==> src/rtl/gpio_pad_pkg.sv <==
// gpio_pad_pkg: shared sequencer state encoding, default timing constants and step ordering helper
package gpio_pad_pkg;

    typedef enum logic [2:0] {
        S_OFF     = 3'd0,
        S_EN_H    = 3'd1,
        S_EN_RAIL = 3'd2,
        S_EN_INP  = 3'd3,
        S_ACTIVE  = 3'd4,
        S_HOLD    = 3'd5
    } pad_seq_state_t;

    localparam int DEF_SEQ_STEP_CYCLES = 16;
    localparam int DEF_DEB_CYCLES      = 8;

    // Power-up step that follows a timed step once its dwell time has elapsed
    function automatic pad_seq_state_t seq_next(input pad_seq_state_t s);
        case (s)
            S_EN_H:    return S_EN_RAIL;
            S_EN_RAIL: return S_EN_INP;
            S_EN_INP:  return S_ACTIVE;
            default:   return S_OFF;
        endcase
    endfunction

endpackage

==> src/rtl/gpio_in_deb.sv <==
// gpio_in_deb: two-flop synchronizer and debounce filter for one asynchronous pad input
module gpio_in_deb
    import gpio_pad_pkg::*;
#(
    parameter int DEB_CYCLES = DEF_DEB_CYCLES
) (
    input  logic clk,
    input  logic rst_n,
    input  logic en,
    input  logic pad_in,
    output logic core_in
);

    localparam int CW = $clog2(DEB_CYCLES + 1);

    logic          s1;
    logic          s2;
    logic [CW-1:0] cnt;

    // Synchronize, then accept a new level only after DEB_CYCLES differing samples in a row
    always_ff @(posedge clk) begin
        if (!rst_n || !en) begin
            s1      <= 1'b0;
            s2      <= 1'b0;
            cnt     <= '0;
            core_in <= 1'b0;
        end else begin
            s1 <= pad_in;
            s2 <= s1;
            if (s2 == core_in) begin
                cnt <= '0;
            end else if (cnt == CW'(DEB_CYCLES - 1)) begin
                core_in <= s2;
                cnt     <= '0;
            end else begin
                cnt <= cnt + CW'(1);
            end
        end
    end

endmodule

==> src/rtl/gpio_pad_ctrl.sv <==
// gpio_pad_ctrl: pad bank power-up sequencer, hold latch control, output drive and debounced input return
module gpio_pad_ctrl
    import gpio_pad_pkg::*;
#(
    parameter int N_PADS          = 8,
    parameter int SEQ_STEP_CYCLES = DEF_SEQ_STEP_CYCLES,
    parameter int DEB_CYCLES      = DEF_DEB_CYCLES
) (
    input  logic              clk,
    input  logic              rst_n,
    input  logic              pwr_good,
    input  logic              hold_req,
    input  logic [N_PADS-1:0] core_out,
    input  logic [N_PADS-1:0] core_oe,
    output logic [N_PADS-1:0] core_in,
    output logic [N_PADS-1:0] pad_do,
    output logic [N_PADS-1:0] pad_oe,
    input  logic [N_PADS-1:0] pad_in,
    output logic              enable_h,
    output logic              enable_vdda_h,
    output logic              enable_vswitch_h,
    output logic              enable_vddio,
    output logic              enable_inp_h,
    output logic              hold_h,
    output logic              ready
);

    localparam int SW = $clog2(SEQ_STEP_CYCLES + 1);

    pad_seq_state_t state;
    pad_seq_state_t state_nxt;
    logic [SW-1:0]  step_cnt;
    logic [SW-1:0]  step_cnt_nxt;
    logic           step_done;
    logic           rail_on;
    logic           inp_on;

    assign step_done = step_cnt == SW'(SEQ_STEP_CYCLES - 1);
    assign rail_on   = state_nxt inside {S_EN_RAIL, S_EN_INP, S_ACTIVE, S_HOLD};
    assign inp_on    = state_nxt inside {S_EN_INP, S_ACTIVE, S_HOLD};

    // Next state: supply loss wins over everything, timed steps advance when the dwell counter expires
    always_comb begin
        state_nxt    = state;
        step_cnt_nxt = '0;
        if (!pwr_good) begin
            state_nxt = S_OFF;
        end else begin
            case (state)
                S_OFF: state_nxt = S_EN_H;
                S_EN_H, S_EN_RAIL, S_EN_INP: begin
                    state_nxt    = step_done ? seq_next(state) : state;
                    step_cnt_nxt = step_done ? '0 : step_cnt + SW'(1);
                end
                S_ACTIVE: state_nxt = hold_req ? S_HOLD : S_ACTIVE;
                S_HOLD:   state_nxt = hold_req ? S_HOLD : S_ACTIVE;
                default:  state_nxt = S_OFF;
            endcase
        end
    end

    // State, step counter and registered rail/hold/ready outputs decoded from the next state
    always_ff @(posedge clk) begin
        if (!rst_n) begin
            state            <= S_OFF;
            step_cnt         <= '0;
            enable_h         <= 1'b0;
            enable_vdda_h    <= 1'b0;
            enable_vswitch_h <= 1'b0;
            enable_vddio     <= 1'b0;
            enable_inp_h     <= 1'b0;
            hold_h           <= 1'b1;
            ready            <= 1'b0;
        end else begin
            state            <= state_nxt;
            step_cnt         <= step_cnt_nxt;
            enable_h         <= state_nxt != S_OFF;
            enable_vdda_h    <= rail_on;
            enable_vswitch_h <= rail_on;
            enable_vddio     <= rail_on;
            enable_inp_h     <= inp_on;
            hold_h           <= state_nxt != S_HOLD;
            ready            <= state_nxt == S_ACTIVE;
        end
    end

    // Pad drive follows the core only while ACTIVE; it freezes in HOLD and clears on supply loss
    always_ff @(posedge clk) begin
        if (!rst_n || !pwr_good) begin
            pad_do <= '0;
            pad_oe <= '0;
        end else if (state == S_ACTIVE) begin
            pad_do <= core_out;
            pad_oe <= core_oe;
        end
    end

    for (genvar g = 0; g < N_PADS; g++) begin : g_pad
        gpio_in_deb #(
            .DEB_CYCLES(DEB_CYCLES)
        ) u_deb (
            .clk    (clk),
            .rst_n  (rst_n),
            .en     (enable_inp_h),
            .pad_in (pad_in[g]),
            .core_in(core_in[g])
        );
    end

endmodule

==> config.mk <==
export PLATFORM = asap7
export DESIGN_NAME = gpio_pad_ctrl
export DESIGN_NICKNAME = d
export VERILOG_FILES = /design/src/rtl/gpio_pad_pkg.sv /design/src/rtl/gpio_in_deb.sv /design/src/rtl/gpio_pad_ctrl.sv
export SDC_FILE = /design/constraint.sdc
export NUM_CORES = 1
export LEC_CHECK = 0
export ABC_AREA = 1
export BUFFER_PORTS_ARGS = -buffer_cell BUFx2_ASAP7_75t_R
export CAP_MARGIN = 20
export CORE_ASPECT_RATIO = 0.75
export CORE_UTILIZATION = 40
export CORNER = BC
export CTS_BUF_LIST = BUFx16f_ASAP7_75t_R
export DETAILED_ROUTE_END_ITERATION = 8
export GPL_TIMING_DRIVEN = 0
export HOLD_SLACK_MARGIN = 6.0
export PLACE_DENSITY = 0.64
export SLEW_MARGIN = 40
export SYNTH_ARGS = -nofsm -noshare
export SYNTH_HDL_FRONTEND = slang
export SYNTH_SLANG_ARGS = --single-unit
==> constraint.sdc <==
# times in ps, capacitances in fF
create_clock -name clk -period 260 [get_ports clk]
set_clock_uncertainty 5 [all_clocks]
set_input_delay 39 -clock clk [delete_from_list [all_inputs] [get_ports clk]]
set_output_delay 39 -clock clk [all_outputs]
set_load 3 [all_outputs]
==> metrics.md, run 1 <==
| Metric | Value |
|---|---|
| Run status | `completed` |
| Die Footprint | `174 um2` |
| First-pass GRT wire length | `1270 um` |
| Pin count of the biggest net entering global routing | `14` |
| Via density per instance | `5.75` |
| Number of nets in the synthesized netlist | `394` |
| Area leader, netlist | `DFFHQNx1` |
| Share of cells above drive strength 1 | `38.9%` |
| Setup repair after global routing missed its margin | `no` |
| Count of buffers added by post-CTS timing repair for setup | `0` |
| Cell with the largest stage delay on the worst path | `DFFHQNx1` |
| Post-layout nets | `463` |
| Clock latency of the later-clocked register in the worst-skew pair | `39 ps` |
| Tcrit/Tclk final | `79.4%` |
| Final setup slack of the worst path | `53.6 ps` |
| Number of global-route vias before repair | `3010` |
| Width of the die | `14.9 um` |
| Slew headroom | `82.4%` |
| Total number of placement rows | `35` |
| H-tree levels | `3` |
| Residual antenna-violating net count after detailed routing | `0` |
| Number of pins with negative max-slew slack in the final report | `0` |
| Quantity of hold-fixing buffers added after cts | `0` |
| Minimum clock period after layout | `206 ps` |
| Most used cell along the critical path | `BUFx2` |
| Diodes inserted | `0` |
| Top-level I/O count | `59` |
| Remaining design rule violation count | `0` |
| Endpoint arrival time on the critical path | `162 ps` |
| Count of buffer and inverter cells on the critical path | `3` |
| Final estimated routing congestion in global placement | `0.532` |
| Hold slack final | `8.49 ps` |
| Power consumption | `0.00105 W` |
| Critical path endpoint category | `output pin` |
| Number of endpoints with negative hold slack in the final report | `0` |
| Count of placed standard cells including taps | `494` |
| Cells traversed along the worst timing path | `INVx1 > BUFx2 > BUFx2` |
| Initial detailed-routing violation count | `43` |
| Post-synth top flop | `DFFHQNx1` |
| Combinational family with the most area after synthesis | `simple AND/OR/NAND/NOR gates` |
| Least-Margin Pin Slew | `56.3 ps` |
| Initial Util | `41.0%` |
| Asr flop ratio synth | `0%` |
| Layout fillers | `587` |
| Routed wire length per instance | `1.47 um` |
| Crit path max fanout | `10` |
| Xor/xnor cell area share of the yosys netlist | `4.19%` |
| Gr usage total | `5.67%` |
| Worst setup slack after placement | `94.8 ps` |
| Die Height | `11.7 um` |
| Yosys synthesis warning count | `1` |
| Placeable core region | `121 um2` |
| Cell area after synthesis | `49.8 um2` |
| Startpoint Class | `flop` |
| Clock-pin slew of the registers on the worst-case setup and hold paths | `9 ps` |
| Mean instance size in the synthesized netlist | `0.136 um2` |
| Fraction of the yosys area taken by sequential cells | `49.8%` |
| P_leak | `38.0 nW` |
| Aggregate global routing overflow | `0` |
| Highest achievable clock rate | `4850 MHz` |
| Detailed-router iteration count before antenna repair | `2` |
| Area share of the leading cell type in the synthesized netlist | `49.8%` |
| Most instantiated cells after synthesis | `85 x DFFHQNx1, 65 x INVx1, 38 x AND3x1` |
| TritonCTS clock tree | `done` |
| Req. time, crit path | `216 ps` |
| Bufs on Longest Clock Path | `2` |
| Power density cells | `17700 nW/um2` |
| Number of register bits inferred by synthesis | `85` |
| Class of the most critical setup path | `reg -> out` |
| Number of library cell types mapped by synthesis | `27` |
| Clock Root Buffer | `BUFx16f` |
| Adder-Cell Fraction of Synth Area | `0%` |
| Max IR drop VDD | `5020 uV` |
| Basic-gate share of the synthesized area counting and, or, nand and nor cells | `25.2%` |
| Most instantiated library cell after synthesis | `DFFHQNx1` |
| Complex-gate fraction of the synthesized area | `10.5%` |
| Type of the tightest min-delay check | `in -> reg` |
| Post-Route WL | `748 um` |
| Final setup violation count | `0` |
| Cell types occupying the most area after synthesis | `DFFHQNx1 50%, AND3x1 6.7%, INVx1 5.7%` |
| Crit-path max cell delay | `43 ps` |
| Vias after detailed routing | `2935` |
| Cell family contributing the most delay on the critical path | `buffers and inverters` |
| Max-cap violation count | `0` |
| CTS sink count | `85` |
| Port Buffers | `58` |
| PostCTS Resize Cnt | `0` |
| Final non-filler cell total | `510` |
| Number of CTS-inserted buffers | `9` |
| Total Neg Setup Slack | `0 ps` |
| Signed area change from the synthesized netlist to the final layout | `19.3%` |
| Instance count of the mapped netlist | `366` |
| Placed wire-length estimate | `571 um` |
power by group:
part,internal [W],leakage (nW),switching [W]
clock network,0.000324,3.20,0.000206
registers,0.000497,14.0,0.000000514
logic,0.0000121,20.8,0.0000131
total,0.000833,38.0,0.000219
per-stage QoR:
step	cell area (um2)	util (%)
final	59.4	48.9
after global routing	59.4	48.9
after CTS	59.4	48.9
after detailed placement	56.0	46.1
after global placement	56.0	46.1
after floorplan	49.8	-
layout make-up:
type,instances,area (um2),share of cell area [%]
Buffer,22,1.94,3.27
Clock buffer,9,2.89,4.86
Clock inverter,7,0.437,0.737
Inverter,69,3.18,5.35
Multi-Input combinational cell,190,19.9,33.5
Sequential cell,85,24.8,41.7
Tap cell,70,2.04,3.44
Timing Repair Buffer,58,4.23,7.12
cell usage in the layout, fill, tap and decap left out, drive strengths merged, types with 2 or more instances in the layout:
cell type	count
AND2	18
AND3	38
AOI21	9
BUF	89
DFFHQN	85
INV	76
NAND2	26
NAND3	3
NOR2	25
NOR3	2
OA21	8
OA211	24
OAI21	5
OR4	16
XNOR2	4
XOR2	9
registers in the layout, summed over array words and instances (netlist names), 3 cells and up:
| signal | count |
|---|---|
| pad_do | 8 |
| state | 3 |
| g_pad.u_deb.cnt | 32 |
| g_pad.u_deb.core_in | 8 |
| step_cnt | 5 |
| g_pad.u_deb.s2 | 8 |
| pad_oe | 8 |
| g_pad.u_deb.s1 | 8 |
worst paths after layout:
| check | startpoint | endpoint | slack (ps) | depth (start not counted) |
|---|---|---|---|---|
| hold / removal | pad_in[4] | g_pad[4].u_deb.s1 | 8 | 2 |
| hold reg to reg | g_pad[7].u_deb.s1 | g_pad[7].u_deb.s2 | 32 | 2 |
| setup reg to reg | state[1] | pad_do[4] | 98 | 4 |
| setup / recovery | enable_inp_h | enable_inp_h | 54 | 3 |
metal layers:
metal | GRT usage [%] | wire length [um] | vias to the layer above
M7 | 0 | 0 | -
M6 | 0 | 0 | 0
M5 | 2.02 | 26 | 0
M4 | 4.09 | 89 | 33
M3 | 10.2 | 323 | 128
M2 | 11.7 | 308 | 1478
M1 | - | - | 1296
cells by family (layout without fill, tap and decap cells):
logic type | after synthesis | after routing
simple gates | 131 | 131
flops | 85 | 85
compound gates | 46 | 46
buf+inv | 91 | 165
xor+xnor | 13 | 13
No activity file was read; power rests on OpenSTA's default activity.
==> run 2, diff against run 1 <==
- PLACE_DENSITY: 0.64 -> 0.66
- clock period: 260 -> 180 ps (I/O delays scaled with it)
==> run 2 against run 1 <==
  * Combinational power grew 61%
  * Register-to-register slack lost 78 ps
  * Clock power grew 65%
  * Non-clock buffer count grew 8
  * Final area grew 1.9%
  * Global-route usage grew 0.075 points
  * Final cell count grew 1.6%
  * Sequential share of layout area shrank 0.78 points
  * Routed wire length grew 2.8%
  * Critical endpoint unchanged
==> metrics.md, run 2 (synthesized netlist as in run 1, its figures left out) <==
| Metric | Value |
|---|---|
| Run status | `completed` |
| Routed length on M4 | `91 um (+2.2%)` |
| Startpoint Class | `flop` |
| CTS sink count | `85 (unchanged)` |
| Number of CTS-inserted buffers | `9 (unchanged)` |
| Top-level I/O count | `59 (unchanged)` |
| Die Footprint | `174 um2 (unchanged)` |
| Final estimated routing congestion in global placement | `0.527 (-0.96%)` |
| Bufs on Longest Clock Path | `2 (unchanged)` |
| Clock latency of the later-clocked register in the worst-skew pair | `38 ps (about the same)` |
| Residual antenna-violating net count after detailed routing | `0 (unchanged)` |
| Total area of multi-input combinational cells | `19.9 um2 (unchanged)` |
| Minimum clock period after layout | `170 ps` |
| Leading cell types in the layout, fill and taps excluded | `85 x DFFHQNx1, 79 x BUFx2, 64 x INVx1` |
| P_leak | `38.9 nW (+2.5%)` |
| Layout fillers | `581 (-1.0%)` |
| Highest achievable clock rate | `5900 MHz` |
| Post-Route WL | `769 um (+2.8%)` |
| Biggest register | `g_pad.u_deb.cnt` |
| Least-Margin Pin Slew | `55.4 ps (-0.922 ps)` |
| Cell with the largest stage delay on the worst path | `DFFHQNx1` |
| Cells traversed along the worst timing path | `INVx2 > BUFx2` |
| Count of buffers added by post-CTS timing repair for setup | `0 (unchanged)` |
| Width of the die | `14.9 um (unchanged)` |
| Number of global-route vias before repair | `3046 (+1.2%)` |
| Largest register FFs | `32 (unchanged)` |
| Final setup violation count | `0 (unchanged)` |
| Tcrit/Tclk final | `94.2%` |
| TritonCTS clock tree | `done` |
| Reg area | `24.8 um2 (unchanged)` |
| Clock-pin slew of the registers on the worst-case setup and hold paths | `10 ps (about the same)` |
| Number of pins with negative max-slew slack in the final report | `0 (unchanged)` |
| Aggregate global routing overflow | `0 (unchanged)` |
| Critical path endpoint category | `output pin` |
| Routed M3 length | `339 um (+5.0%)` |
| Post-layout nets | `471 (+1.7%)` |
| Type of the tightest min-delay check | `in -> reg` |
| Gr usage total | `5.75% (+0.075 points)` |
| Total Neg Setup Slack | `0 ps (unchanged)` |
| Placed wire-length estimate | `587 um (+2.7%)` |
| Initial detailed-routing violation count | `47 (+9.3%)` |
| Setup repair after global routing missed its margin | `no` |
| Via density per instance | `5.83 (+1.3%)` |
| Crit-path max cell delay | `45 ps (+2 ps)` |
| Remaining design rule violation count | `0 (unchanged)` |
| Die Height | `11.7 um (unchanged)` |
| Placeable core region | `121 um2 (unchanged)` |
| First-pass GRT wire length | `1300 um (+2.4%)` |
| Max-cap violation count | `0 (unchanged)` |
| Diodes inserted | `0 (unchanged)` |
| Wire length the detailed router placed on M2 | `319 um (+3.6%)` |
| Vias after detailed routing | `3019 (+2.9%)` |
| Pin count of the biggest net entering global routing | `18 (+4)` |
| Max IR drop VDD | `7070 uV (+41%)` |
| Signed area change from the synthesized netlist to the final layout | `21.6%` |
| Number of endpoints with negative hold slack in the final report | `0 (unchanged)` |
| Detailed-router iteration count before antenna repair | `3 (+1)` |
| Req. time, crit path | `148 ps (-68 ps)` |
| H-tree levels | `3 (unchanged)` |
| Endpoint arrival time on the critical path | `138 ps (-25 ps)` |
| Slew headroom | `82.7% (+0.29 points)` |
| Initial Util | `41.0% (unchanged)` |
| Routed wire length per instance | `1.48 um (+1.2%)` |
| Clock Root Buffer | `BUFx16f` |
| Hold slack final | `6.54 ps (-1.94 ps)` |
| Total number of placement rows | `35 (unchanged)` |
| Crit path max fanout | `17 (+7)` |
| Commonest non-fill, non-tap cell in the layout | `DFFHQNx1` |
| Port Buffers | `58 (unchanged)` |
| Class of the most critical setup path | `reg -> out` |
| Power density cells | `26900 nW/um2 (+52%)` |
| Share of cells above drive strength 1 | `40.4% (+1.5 points)` |
[run 2: cell count changes in the layout (fill, tap and decap cells not counted), sizes merged]
| cell | before | now |
|---|---|---|
| INV | 76 | 74 |
| BUF | 89 | 99 |
[run 2: worst max-delay path: cells and delay by family (launching register included)]
family	cells	cell delay, ps
buf+inv	2	52
flops	1	45
[run 2: power by group]
part | switching, W | leakage [nW] | internal (W)
clock network | 0.000308 | 3.80 | 0.000564
registers | 0.000000759 | 14.0 | 0.000717
logic | 0.0000198 | 21.2 | 0.0000207
total | 0.000329 | 38.9 | 0.00130
[run 2: final timing paths]
| kind | from | to | slack [ps] | depth (start not counted) |
|---|---|---|---|---|
| max | enable_inp_h | enable_inp_h | 10 | 2 |
| min | pad_in[3] | g_pad[3].u_deb.s1 | 7 | 3 |
| min reg2reg | g_pad[7].u_deb.s1 | g_pad[7].u_deb.s2 | 31 | 2 |
| max reg2reg | state[1] | pad_do[5] | 20 | 4 |
[run 2: final cells by class]
class	count	area share, %
Timing Repair Buffer	67	8.07
Clock inverter	5	0.554
Multi-Input combinational cell	190	32.8
Buffer	21	3.08
Inverter	69	5.28
Sequential cell	85	41.0
Tap cell	70	3.37
Clock buffer	11	5.83
[run 2: timing repair]
| item | CTS | global route |
|---|---|---|
| hold buffers | 8 | 1 |
| gates resized for setup | 1 | 0 |
| endpoints found under the hold margin | 8 | 1 |
| setup endpoints to repair | 1 | 0 |
[run 2: metrics by stage]
step	area [um2]	utilization, %	cells	setup WS [ps]	total power [W]
detailed placement	56.0	46.1	494	18.0	0.000773
global placement	56.0	46.1	494	18.7	0.000773
global route	60.5	49.8	518	5.07	0.00166
floorplan	49.8	-	366	25.7	0.000757
CTS	60.4	49.8	517	10.7	0.00164
finish	60.5	49.8	518	10.4	0.00163
[run 2: metal layers]
layer / part of all wire, % / track usage, % / up-vias
M1: - / - / 1312
M2: 41 / 12.0 / 1549
M3: 44 / 10.4 / 131
M4: 12 / 4.29 / 27
M5: 2.5 / 1.78 / 0
M6: 0 / 0 / 0
M7: 0 / 0 / -
